<file path="src/rtl/microcode_sequencer.sv">
// Purpose: steps a micro-step counter through a microcode ROM per opcode and returns finish/halt/jump to the driver.
// Latency: control word and finish are combinational from the registered {opcode, step}; halt and jump_flag are registered (+1 cycle).
// Backpressure: none. The driver paces the sequencer with load_n/enable, and rom_read_enable gates the word outputs.
module microcode_sequencer #(
    parameter int OPCODE_WIDTH = 8,
    parameter int STEP_WIDTH   = 4,
    parameter int CW_WIDTH     = 32,
    parameter int FINISH_BIT   = 0,
    parameter int HALT_BIT     = 1,
    parameter int JUMP_BIT     = 2,
    parameter int JUMP_IF_BIT  = 3
) (
    input  logic                    clock,
    input  logic                    reset,
    input  logic [OPCODE_WIDTH-1:0] opcode,
    input  logic                    condition_flag,
    input  logic                    microcode_sequencer_load_n,
    input  logic                    microcode_sequencer_enable,
    input  logic                    microcode_rom_read_enable,
    output logic [CW_WIDTH-1:0]     control_word,
    output logic                    instruction_finish_control_line,
    output logic                    halt,
    output logic                    jump_flag,
    output logic [STEP_WIDTH-1:0]   micro_step,
    output logic                    sequencer_fault
);

    typedef enum logic [1:0] {IDLE, RUN, DONE, HALTED} state_t;

    localparam logic [STEP_WIDTH-1:0] STEP_MAX = '1;

    state_t                  state;
    logic [OPCODE_WIDTH-1:0] opcode_q;
    logic [STEP_WIDTH-1:0]   step;
    logic                    jump_fired;

    logic [CW_WIDTH-1:0]     rom_dat;
    logic                    word_vld;
    logic                    word_finish;
    logic                    word_halt;
    logic                    jump_take;

    // Microcode image, compiled in and addressed by {opcode, step}. Unlisted locations read as zero.
    function automatic logic [CW_WIDTH-1:0] rom_word(
        input logic [OPCODE_WIDTH-1:0] op,
        input logic [STEP_WIDTH-1:0]   st
    );
        logic [CW_WIDTH-1:0] w;
        w = '0;
        if (op == OPCODE_WIDTH'(8'h01) && st == STEP_WIDTH'(0)) begin
            w = CW_WIDTH'(32'h0100_0000);
            w[FINISH_BIT] = 1'b1;
        end else if (op == OPCODE_WIDTH'(8'h02)) begin
            if (st == STEP_WIDTH'(0)) w = CW_WIDTH'(32'h0200_0010);
            if (st == STEP_WIDTH'(1)) w = CW_WIDTH'(32'h0200_0020);
            if (st == STEP_WIDTH'(2)) begin
                w = CW_WIDTH'(32'h0200_0040);
                w[FINISH_BIT] = 1'b1;
            end
        end else if (op == OPCODE_WIDTH'(8'h03)) begin
            if (st == STEP_WIDTH'(0)) w = CW_WIDTH'(32'h0300_0010);
            if (st == STEP_WIDTH'(1)) begin
                w = CW_WIDTH'(32'h0300_0000);
                w[JUMP_IF_BIT] = 1'b1;
            end
            if (st == STEP_WIDTH'(2)) begin
                w = CW_WIDTH'(32'h0300_0000);
                w[FINISH_BIT] = 1'b1;
            end
        end else if (op == OPCODE_WIDTH'(8'h04)) begin
            // Deliberately never finishes, so it can exercise step overflow.
            w = CW_WIDTH'(32'h0400_0100);
        end else if (op == OPCODE_WIDTH'(8'hFF) && st == STEP_WIDTH'(0)) begin
            w = CW_WIDTH'(32'hFF00_0000);
            w[HALT_BIT] = 1'b1;
            w[JUMP_BIT] = 1'b1;
        end
        return w;
    endfunction

    // Gate the ROM word and decode the control bits that drive the next-state logic.
    always_comb begin
        rom_dat     = rom_word(opcode_q, step);
        word_vld    = microcode_rom_read_enable && (state != HALTED) && !reset;
        word_finish = word_vld && rom_dat[FINISH_BIT];
        word_halt   = word_vld && rom_dat[HALT_BIT];
        jump_take   = word_vld && !jump_fired
                      && (rom_dat[JUMP_BIT] || (rom_dat[JUMP_IF_BIT] && condition_flag));
        control_word                    = word_vld ? rom_dat : '0;
        instruction_finish_control_line = word_finish;
        micro_step                      = step;
    end

    // Sequencer FSM. Priority is reset > halt > load > finish > enable.
    // Halt is terminal until reset, and jump_fired limits each loaded instruction to one jump pulse.
    always_ff @(posedge clock) begin
        if (reset) begin
            state           <= IDLE;
            opcode_q        <= '0;
            step            <= '0;
            halt            <= 1'b0;
            jump_flag       <= 1'b0;
            jump_fired      <= 1'b0;
            sequencer_fault <= 1'b0;
        end else begin
            jump_flag <= 1'b0;
            if (state != HALTED) begin
                if (word_halt) begin
                    state <= HALTED;
                    halt  <= 1'b1;
                end else begin
                    if (jump_take) begin
                        jump_flag  <= 1'b1;
                        jump_fired <= 1'b1;
                    end
                    if (!microcode_sequencer_load_n) begin
                        state      <= RUN;
                        opcode_q   <= opcode;
                        step       <= '0;
                        jump_fired <= 1'b0;
                    end else if (state == RUN) begin
                        if (word_finish) begin
                            state <= DONE;
                        end else if (microcode_sequencer_enable) begin
                            // At the top step, flag the overflow and hold rather than wrap.
                            if (step == STEP_MAX) begin
                                sequencer_fault <= 1'b1;
                            end else begin
                                step <= step + 1'b1;
                            end
                        end
                    end
                end
            end
        end
    end

endmodule

</file>
<file path="config.mk">
export PLATFORM = asap7
export DESIGN_NAME = microcode_sequencer
export DESIGN_NICKNAME = d
export VERILOG_FILES = /design/src/rtl/microcode_sequencer.sv
export SDC_FILE = /design/constraint.sdc
export NUM_CORES = 1
export LEC_CHECK = 0
export BUFFER_PORTS_ARGS = -buffer_cell BUFx2_ASAP7_75t_R
export CORE_MARGIN = 1
export CORE_UTILIZATION = 52
export CORNER = BC
export CTS_BUF_LIST = BUFx8_ASAP7_75t_R
export DETAILED_ROUTE_END_ITERATION = 7
export PLACE_DENSITY = 0.83
export SYNTH_ARGS = -nofsm -noshare
export SYNTH_HDL_FRONTEND = slang
export SYNTH_SLANG_ARGS = --single-unit
</file>
<file path="constraint.sdc">
# times in ps, capacitances in fF
create_clock -name clock -period 240 [get_ports clock]
set_input_delay 48 -clock clock [delete_from_list [all_inputs] [get_ports clock]]
set_output_delay 48 -clock clock [all_outputs]
set_load 1 [all_outputs]
</file>
==> results of run 1 <==
-- flip-flops by register name, summed over array words and instances, names as in the netlist --
| register | flops |
|---|---|
| sequencer_fault | 1 |
| micro_step | 4 |
| opcode_q | 8 |
| state | 2 |
| halt | 1 |
| jump_flag | 1 |
| jump_fired | 1 |
-- placed cells by master (no fill, tap or decap) --
master     n
AO21x1     4
NOR2x2     1
OAI21x1    3
OR3x1      1
OA31x2     4
AND5x2     2
INVx2      4
AO22x1     1
NOR3x2     1
INVx1     15
OR2x2      2
AND4x2     1
AND3x1     8
OR2x6      1
DFFHQNx1  16
OA211x2   11
OA21x2     6
AOI21x1    1
NAND2x1    4
NOR2x1     2
OR4x1      4
TIELOx1   16
BUFx8      4
OR3x4      8
NAND3x2    1
AND5x1     4
BUFx6f     3
OR4x2      1
DFFHQNx2   2
BUFx3     29
BUFx2     25
AND2x2     8
AND4x1    10
-- through the flow --
| stage | setup WS (ps) | power [mW] | cell area, sq um | TNS, ps | hold slack, ps |
|---|---|---|---|---|---|
| 3_5_place_dp | 15.06 | 0.1665 | 21.64 | 0 | 45.48 |
| 4_1_cts | -2.815 | 0.2856 | 23.95 | -20.48 | 22.52 |
| 5_1_grt | -8.706 | 0.2924 | 24.22 | -89.09 | 23.04 |
| 6_report | -4.100 | 0.2870 | 24.22 | -36.93 | 22.69 |
| 3_3_place_gp | 16.82 | 0.1660 | 21.64 | 0 | 44.95 |
| 2_1_floorplan | 27.72 | 0.1626 | 19.67 | 0 | 44.32 |
-- cell type report --
type | instances | share of cell area [%]
Timing Repair Buffer | 57 | 19.81
Multi-Input combinational cell | 89 | 43.65
Tie cell | 16 | 2.890
Tap cell | 44 | 5.298
Clock buffer | 4 | 2.890
Sequential cell | 18 | 21.79
Inverter | 19 | 3.672
-- cell families (layout without fill, tap and decap cells) --
family	count (synthesis)	count (layout)
and+or+nand+nor	59	59
other	1	16
buffers and inverters	51	80
DFF	18	18
AOI/OAI and AO/OA	30	30
-- worst paths after layout --
kind | end | startpoint
worst max-delay path | control_word[5] | opcode_q[5]
worst min-delay path | state[0] | reset
worst max register to register | opcode_q[1] | opcode_q[6]
worst min register to register | halt | halt
-- power by group through the flow --
stage | Combinational [mW] | Clock [mW] | Sequential [mW]
2_1_floorplan | 0.0376 | 0 | 0.125
3_3_place_gp | 0.0409 | 0 | 0.125
3_5_place_dp | 0.0412 | 0 | 0.125
4_1_cts | 0.0500 | 0.114 | 0.121
5_1_grt | 0.0531 | 0.118 | 0.122
6_report | 0.0511 | 0.114 | 0.121
-- layer usage --
metal  GRT usage, %  vias up  routed length [microns]
M4            2.203       33                       49
M3            17.44      133                      207
M6                0        0                        0
M1                -      609                        -
M5            4.494        0                       30
M7                0        -                        0
M2            16.15      811                      140
-- repair_timing --
item | in CTS | in global routing
pin swaps | 7 | 1
gates resized for setup | 17 | 3
endpoints found under the setup margin | 15 | 15
setup buffers | 11 | 2
==> key figures, run 1 <==
STA
  – Fin. max-slew vios: 0
  – Worst clock skew: 1.213 ps
  – Relative slew slack: 81.60%
  – Post-layout minimum cycle time: 244.1 ps
  – Setup ws final: -4.100 ps
  – Max frequency: 4097 MHz
  – Fin crit share: 101.7%
  – Hold Vio Cnt, Final: 0
  – Worst-Margin Slew: 58.88 ps
  – Final setup vio count: 12
  – RSZ-0062 raised after global routing: yes

Floorplan
  – Cell row count: 22
  – Core ar.: 35.60 sq um
  – Initial Util: 53.40%
  – DIE WIDTH: 8.046 microns
  – Die Y: 8.046 microns
  – Ports: 54
  – Die area: 64.74 sq um

Setup path
  – Worst Path Max Fanout: 3
  – CP arrival: 196 ps
  – Crit path launch type: register
  – Worst reg2reg setup slack: 17 ps
  – Worst Path Required: 192 ps
  – Crit path capture type: output port
  – R2R depth: 7
  – Crit Path Class: register to output port
  – CP delay by family, top: simple AND/OR/NAND/NOR gates
  – Crit-path slowest cell: DFFHQNx1
  – Critical path depth in cells: 5
  – Slowest stage delay, CP: 42 ps
  – Crit path buffers/inverters: 1
  – Crit-path cells: AND5x2 -> AND5x2 -> AND4x1 -> AND4x1 -> BUFx3

Synth
  – Yosys reg bits: 18
  – Most frequent cell after synthesis: BUFx2
  – Synth unique cells: 32
  – Post-synth top cells: 25 x BUFx2, 18 x DFFHQNx1, 15 x INVx1, 11 x OA211x2, 10 x AND4x1
  – Most area-hungry cell type in the Yosys netlist: DFFHQNx1
  – Asr flop ratio synth: 0%
  – Cells after Synth: 159
  – Post-synthesis simple-gate area fraction: 34.13%
  – Synth Warn #: 1
  – Post-synth top area share: 27.61%
  – Register area share after synthesis: 27.61%
  – Top FF cell, synth: DFFHQNx1
  – Synthesized area: 19.01 sq um
  – Mean post-synth cell area: 0.1196 sq um
  – Complex-gate fraction of the synthesized area: 19.56%
  – Combinational family with the most area after synthesis: simple AND/OR/NAND/NOR gates
  – Post-synthesis xor/xnor area fraction: 0%
  – Area contributors post-synth: DFFHQNx1 28%, BUFx2 9.6%, OA211x2 6.7%
  – Post-synthesis adder-cell area fraction: 0%

Power
  – Clock power share: 39.9%
  – P_sw: 0.06675 mW
  – PD cells: 11850 nW/um^2
  – Switch share: 23.26%
  – Int Power: 0.2202 mW
  – Leak: 17.52 nW
  – Max IR drop VDD: 4.338 mV
  – Part of the power in combinational logic: 17.8%
  – Sequential share of power: 42.3%

GRT
  – Vias in the first global route: 1547
  – Pin count of the biggest net entering global routing: 22
  – GR Overflow Total: 0
  – Global-route wire length before repair: 698 microns
  – Total Routing Usage GR: 8.269%

Layout
  – P&R area growth vs syn: 27.38%
  – FF+latch area: 5.278 sq um
  – Fillers: 197
  – # diodes: 0
  – Finished Layout Cells: 247
  – Multi-input gate area: 10.57 sq um
  – Share of layout cells above drive strength 1: 56.16%
  – Util after Layout: 68.02%
  – Nets@finish: 218

Route
  – Vias after detailed routing: 1586
  – DRT iter0 DRCs: 19
  – DRT Pass-1 Iters: 2
  – DRC viols: 0
  – Post-Route WL: 428 microns
  – WL/cell: 1.733 microns
  – Via density: 6.421
  – Final ANT Viol Nets: 0

Clock network
  – Clock transition at path regs: 11 ps
  – Post-CTS Hold Buffers: 0
  – Max Root-Sink Buffers: 2
  – CTS root buf: BUFx8
  – CTS tree: built
  – # H-tree levels: 1
  – Total CTS buffers: 3
  – Clock Latency Late Sink: 34 ps
  – CTS sink count: 18

Placed design
  – Cell total after placement: 230
  – Port-buffer cells: 37
  – GP Congestion: 0.4937
  – DPL Wire Length: 292.6 microns

Min path
  – Worst hold stages: 2
  – Hold crit path type: input pin to register

Outcome
  – Status: finished with violations
  – Violated checks: negative setup slack

Job
  – Number of max-cap violations: 0
Note: power is estimated with default switching activity, not from simulation.
==> inputs of run 2 (changes only) <==
clock period = 255 ps   (was 240 ps; I/O delays follow)
==> run 2 against run 1 <==
  * The run now ends clean
  * Critical path type unchanged
  * Clock power down 6%
  * Non-clock buffer count down 6
  * Sequential cell count unchanged
  * Highest routed layer unchanged
  * Critical path depth unchanged
  * Cell count down 2.0%
==> key figures, run 2 (same netlist as run 1, synthesis figures left out) <==
Setup path
  – Worst Path Max Fanout: 3 (unchanged)
  – Worst Path Required: 204 ps (+12 ps)
  – R2R depth: 6 (-1)
  – CP arrival: 200 ps (+4 ps)
  – Crit path launch type: register
  – Crit path capture type: output port
  – Crit Path Class: register to output port

STA
  – Worst clock skew: 0.9732 ps (-0.2402 ps)
  – Relative slew slack: 72.14% (-9.5 points)
  – Final setup vio count: 0 (-12)
  – RSZ-0062 raised after global routing: no
  – Setup TNS: 0 ps (+36.93 ps)
  – Max frequency: 3985 MHz
  – Fin crit share: 98.42%
  – Worst-Margin Slew: 89.17 ps (+30.29 ps)
  – Post-layout minimum cycle time: 251.0 ps
  – Fin. max-slew vios: 0 (unchanged)
  – Setup ws final: 4.039 ps (+8.139 ps)
  – Hold Vio Cnt, Final: 0 (unchanged)

Floorplan
  – Core ar.: 35.60 sq um (unchanged)
  – DIE WIDTH: 8.046 microns (unchanged)
  – Die Y: 8.046 microns (unchanged)
  – Cell row count: 22 (unchanged)
  – Die area: 64.74 sq um (unchanged)
  – Initial Util: 53.40% (unchanged)
  – Ports: 54 (unchanged)

Layout
  – # diodes: 0 (unchanged)
  – Share of layout cells above drive strength 1: 54.55% (-1.6 points)
  – P&R area growth vs syn: 23.62%
  – Max FFs per register: 8 (unchanged)
  – Most frequent cells in the layout: 37 x BUFx2, 16 x TIELOx1, 16 x DFFHQNx1, 15 x INVx1, 13 x BUFx3
  – Most flops, register: opcode_q
  – Fillers: 183 (-7.1%)
  – Util after Layout: 66.01% (-2.0 points)
  – Commonest non-fill, non-tap cell in the layout: BUFx2
  – Nets@finish: 213 (-2.3%)

Power
  – Total power: 0.2682 mW (-6.5%)
  – Leak: 16.00 nW (-8.6%)
  – Max IR drop VDD: 3.921 mV (-9.6%)
  – PD cells: 11410 nW/um^2 (-3.7%)

GRT
  – Pin count of the biggest net entering global routing: 22 (unchanged)
  – GR Overflow Total: 0 (unchanged)
  – Vias in the first global route: 1473 (-4.8%)
  – Total Routing Usage GR: 7.464% (-0.80 points)
  – Global-route wire length before repair: 650 microns (-6.9%)

Placed design
  – GP Congestion: 0.4848 (-1.8%)
  – Port-buffer cells: 37 (unchanged)
  – Pre-CTS WS: 24.98 ps (+9.920 ps)
  – DPL Wire Length: 299.5 microns (+2.4%)

Clock network
  – Clock transition at path regs: 11 ps (about the same)
  – CTS tree: built
  – Clock Latency Late Sink: 33 ps (about the same)
  – Total CTS buffers: 3 (unchanged)
  – Max Root-Sink Buffers: 2 (unchanged)
  – CTS root buf: BUFx8
  – # H-tree levels: 1 (unchanged)
  – CTS sink count: 18 (unchanged)

Route
  – DRT Pass-1 Iters: 2 (unchanged)
  – WL/cell: 1.674 microns (-3.4%)
  – Final ANT Viol Nets: 0 (unchanged)
  – Vias after detailed routing: 1529 (-3.6%)
  – Post-Route WL: 405 microns (-5.4%)
  – Via density: 6.318 (-1.6%)
  – DRC viols: 0 (unchanged)
  – DRT iter0 DRCs: 53 (+34)

Min path
  – Hold crit path type: input pin to register
  – Worst hold stages: 2 (unchanged)

Outcome
  – Status: finished, final reports clean

Job
  – Number of max-cap violations: 0 (unchanged)
==> run 2: path summary, 6_finish.rpt <==
| path | start | to | slack [ps] |
|---|---|---|---|
| min reg2reg | halt | halt | 46 |
| max | opcode_q[3] | control_word[6] | 4 |
| min | reset | state[0] | 25 |
| max reg2reg | opcode_q[5] | opcode_q[2] | 8 |
==> run 2: metrics by stage <==
| step | area (sq um) | cells | hold WS (ps) |
|---|---|---|---|
| after CTS | 23.17 | 239 | 25.47 |
| after global routing | 23.50 | 242 | 25.15 |
| final | 23.50 | 242 | 25.28 |
| after detailed placement | 21.29 | 226 | 45.31 |
| after floorplan | 19.67 | 174 | 45.73 |
| after global placement | 21.29 | 226 | 45.62 |
==> run 2: what timing repair did <==
action                     CTS  global route
hold endpoints to repair     0             0
setup endpoints to repair    4             5
gates cloned                 1             0
setup buffers                8             3
resized for setup            3             1
pin swaps                    2             2
hold buffers                 0             0
==> run 2: worst max-delay path, cell delays in order (launching register included) <==
cell      delay (ps)
DFFHQNx1          42
AND5x2            33
AND5x2            26
AND4x1            28
AND4x1            23
BUFx2             14
==> run 2: cell type report <==
type / instances / area [sq um] / area share (%)
Tap cell: 44 / 1.283 / 5.459
Multi-Input combinational cell: 90 / 10.67 / 45.41
Inverter: 19 / 0.8894 / 3.784
Timing Repair Buffer: 51 / 3.980 / 16.94
Tie cell: 16 / 0.6998 / 2.978
Clock buffer: 4 / 0.6998 / 2.978
Sequential cell: 18 / 5.278 / 22.46
==> run 2: where the power goes <==
| part | internal (mW) | total (mW) | switching [mW] |
|---|---|---|---|
| combinational | 0.0246 | 0.0459 | 0.0213 |
| clock | 0.0708 | 0.107 | 0.0362 |
| sequential | 0.111 | 0.115 | 0.00416 |
==> run 2: metal layers <==
layer	wire length, microns	share of wire, %	GRT usage (%)	up-vias
M1	-	-	-	601
M2	139	34	15.39	776
M3	193	48	15.20	120
M4	47	12	2.391	32
M5	24	5.9	3.437	0
M6	0	0	0	0
M7	0	0	0	-
==> inputs of run 3 (changes only) <==
ABC_AREA = 1   (was not set)
CORE_UTILIZATION = 35   (was 52)
PLACE_DENSITY = not set   (was 0.83)
==> run 3 against run 2 <==
  * Utilization shrank 20 points
  * Worst hold slack improved by 6.1 ps
  * Wire length shrank 8.4%
  * Cell count increased by 12%
  * Register-to-register slack gained 39 ps
  * Critical path depth rose by 1
  * Global-route usage down 2.3 points
  * Power up 14%
  * Count of clock-buffer cells in the layout stayed put
  * Area after synthesis increased by 7.4%
  * Die area is 43% higher
  * Combinational power grew 67%
  * Highest routed layer unchanged
==> key figures, run 3 <==
Clock network
  – Clock Latency Late Sink: 34 ps (about the same)
  – Post-CTS Hold Buffers: 0 (unchanged)
  – Clock transition at path regs: 11 ps (about the same)
  – Total CTS buffers: 3 (unchanged)
  – # H-tree levels: 1 (unchanged)
  – Max Root-Sink Buffers: 2 (unchanged)
  – CTS root buf: BUFx8
  – CTS tree: built
  – CTS sink count: 18 (unchanged)

Synth
  – Post-synth top cells: 25 x BUFx2, 18 x DFFHQNx1, 18 x INVx1, 16 x AOI21x1, 15 x NAND2x1
  – Asr flop ratio synth: 0% (unchanged)
  – Area contributors post-synth: DFFHQNx1 26%, AOI21x1 9.1%, BUFx2 8.9%
  – Synthesized area: 20.41 sq um (+7.4%)
  – Register area share after synthesis: 25.71% (-1.9 points)
  – Top FF cell, synth: DFFHQNx1
  – Cells after Synth: 175 (+10%)
  – Post-synth top area share: 25.71% (-1.9 points)
  – Mean post-synth cell area: 0.1166 sq um (-2.5%)
  – Synth Warn #: 1 (unchanged)
  – Yosys reg bits: 18 (unchanged)
  – Synth unique cells: 27 (-16%)
  – Most frequent cell after synthesis: BUFx2
  – Most area-hungry cell type in the Yosys netlist: DFFHQNx1

Power
  – Leak: 15.65 nW (-2.2%)
  – P_sw: 0.08890 mW (+44%)
  – Switch share: 28.96% (+5.9 points)
  – Sequential share of power: 39.6% (-3.4 points)
  – PD cells: 12160 nW/um^2 (+6.5%)
  – Max IR drop VDD: 3.934 mV (+0.34%)
  – Part of the power in combinational logic: 25.0% (+7.9 points)
  – Int Power: 0.2181 mW (+5.6%)
  – Clock power share: 35.4% (-4.5 points)

Floorplan
  – DIE WIDTH: 9.636 microns (+20%)
  – Die area: 92.85 sq um (+43%)
  – Cell row count: 27 (+23%)
  – Initial Util: 37.04% (-16 points)
  – Core ar.: 55.11 sq um (+55%)
  – Ports: 54 (unchanged)
  – Die Y: 9.636 microns (+20%)

Setup path
  – FF-to-FF End: opcode_q[3]
  – R2R depth: 9 (+3)
  – CP arrival: 197 ps (-3 ps)
  – RR Startpoint: opcode_q[1]
  – Crit path launch type: register
  – Worst Path Max Fanout: 6 (+3)
  – Crit Path Class: register to output port
  – Worst reg2reg setup slack: 46 ps (+39 ps)
  – Worst Path Required: 204 ps (about the same)
  – Crit path capture type: output port

STA
  – Post-layout minimum cycle time: 247.6 ps (-3.343 ps)
  – Max frequency: 4038 MHz (+1.4%)
  – Final setup vio count: 0 (unchanged)
  – RSZ-0062 raised after global routing: no
  – Relative slew slack: 75.62% (+3.5 points)
  – Worst clock skew: 1.027 ps (+0.05370 ps)
  – Fin crit share: 97.10% (-1.3 points)
  – Fin. max-slew vios: 0 (unchanged)
  – Setup TNS: 0 ps (unchanged)
  – Hold Vio Cnt, Final: 0 (unchanged)
  – Worst-Margin Slew: 78.03 ps (-11.14 ps)

Route
  – DRT Pass-1 Iters: 2 (unchanged)
  – DRC viols: 0 (unchanged)
  – DRT iter0 DRCs: 24 (-55%)
  – Final ANT Viol Nets: 0 (unchanged)
  – WL/cell: 1.369 microns (-18%)
  – Via density: 5.177 (-18%)
  – Vias after detailed routing: 1403 (-8.2%)
  – Post-Route WL: 371 microns (-8.4%)

GRT
  – Vias in the first global route: 1388 (-5.8%)
  – Pin count of the biggest net entering global routing: 18 (-18%)
  – Global-route wire length before repair: 597 microns (-8.2%)
  – GR Overflow Total: 0 (unchanged)
  – Total Routing Usage GR: 5.189% (-2.3 points)

Layout
  – Fillers: 325 (+78%)
  – Max FFs per register: 8 (unchanged)
  – # diodes: 0 (unchanged)
  – Most frequent cells in the layout: 37 x BUFx2, 18 x INVx1, 16 x AOI21x1, 16 x TIELOx1, 15 x NAND2x1
  – P&R area growth vs syn: 23.71% (about the same)
  – Finished Layout Cells: 271 (+12%)
  – Share of layout cells above drive strength 1: 46.08% (-8.5 points)
  – Nets@finish: 232 (+8.9%)
  – Commonest non-fill, non-tap cell in the layout: BUFx2
  – Most flops, register: opcode_q

Placed design
  – Cell total after placement: 258 (+14%)
  – Port-buffer cells: 37 (unchanged)
  – GP Congestion: 0.5275 (+8.8%)
  – DPL Wire Length: 308.1 microns (+2.9%)

Min path
  – Hold Crit Start: opcode[0]
  – Hold crit path type: input pin to register
  – Worst hold stages: 3 (+1)
  – Destination of the worst hold path: opcode_q[0]

Job
  – Number of max-cap violations: 0 (unchanged)

Outcome
  – Status: finished, final reports clean
run 3: cell types whose count changed after synthesis, sizes merged, moves of 6 or more:
cell and change:
AND4 -11, NAND3 +6, OA211 -11, NOR2 +16
AOI21 +15, NAND2 +13, OR3 -9
run 3: worst max path at each step:
stage / startpoint / depth (start not counted) / to
4_1_cts: opcode_q[3] / 7 / control_word[30]
2_1_floorplan: micro_step[0] / 5 / control_word[26]
6_report: micro_step[3] / 6 / instruction_finish_control_line
3_3_place_gp: microcode_rom_read_enable / 7 / control_word[1]
5_1_grt: micro_step[3] / 6 / instruction_finish_control_line
3_5_place_dp: microcode_rom_read_enable / 7 / control_word[30]
run 3: routing by layer:
| metal | wire (microns) | vias to the layer above | track usage (%) | share of wire, % |
|---|---|---|---|---|
| M4 | 46 | 21 | 2.764 | 12 |
| M3 | 144 | 75 | 8.310 | 39 |
| M7 | 0 | - | 0 | 0 |
| M6 | 0 | 0 | 0 | 0 |
| M1 | - | 597 | - | - |
| M5 | 23 | 0 | 2.886 | 6.2 |
| M2 | 156 | 710 | 11.84 | 42 |
run 3: metrics by stage:
step | hold slack [ps] | utilization (%) | setup slack [ps] | total power [mW] | cell area (sq um)
finish | 31.37 | 45.82 | 7.383 | 0.3070 | 25.25
global route | 30.78 | 45.82 | 0.2636 | 0.3165 | 25.25
CTS | 30.94 | 45.00 | 0.02119 | 0.3060 | 24.80
detailed placement | 35.66 | 42.88 | 22.47 | 0.1957 | 23.63
global placement | 34.67 | 42.88 | 25.12 | 0.1956 | 23.63
floorplan | 34.04 | - | 38.71 | 0.1891 | 21.07
run 3: what timing repair did:
action,4_1_cts,5_1_grt
endpoints found under the setup margin,10,10
gates resized for setup,4,1
pin swaps,2,1
setup buffers,4,5
run 3: power groups by stage:
| stage | combinational, mW | clock, mW | sequential (mW) |
|---|---|---|---|
| global placement | 0.0703 | 0 | 0.125 |
| floorplan | 0.0650 | 0 | 0.124 |
| global route | 0.0811 | 0.113 | 0.122 |
| CTS | 0.0741 | 0.110 | 0.122 |
| finish | 0.0768 | 0.109 | 0.122 |
| detailed placement | 0.0703 | 0 | 0.125 |
run 3: kinds of logic after synthesis:
group / share of synthesized area [%]
AND/OR/NAND/NOR: 37.86
other: 0.2143
buffers and inverters: 15.86
flip-flops: 25.71
AO/OA/AOI/OAI: 20.36
run 3: final cells by class:
type	instances	area (sq um)	area share [%]
tie	16	0.6998	2.771
sequential	18	5.322	21.07
multi-input combinational	106	11.88	47.06
inverter	23	1.181	4.677
clock buffer	4	0.6998	2.771
timing repair buffer	50	3.893	15.42
tap	54	1.575	6.236
run 3: critical path, cell delays in order (launching register included):
cell      delay, ps
DFFHQNx2         52
BUFx6f           18
AND2x2           17
AND3x4           20
NAND2x1           7
AOI21x1          23
BUFx2            21
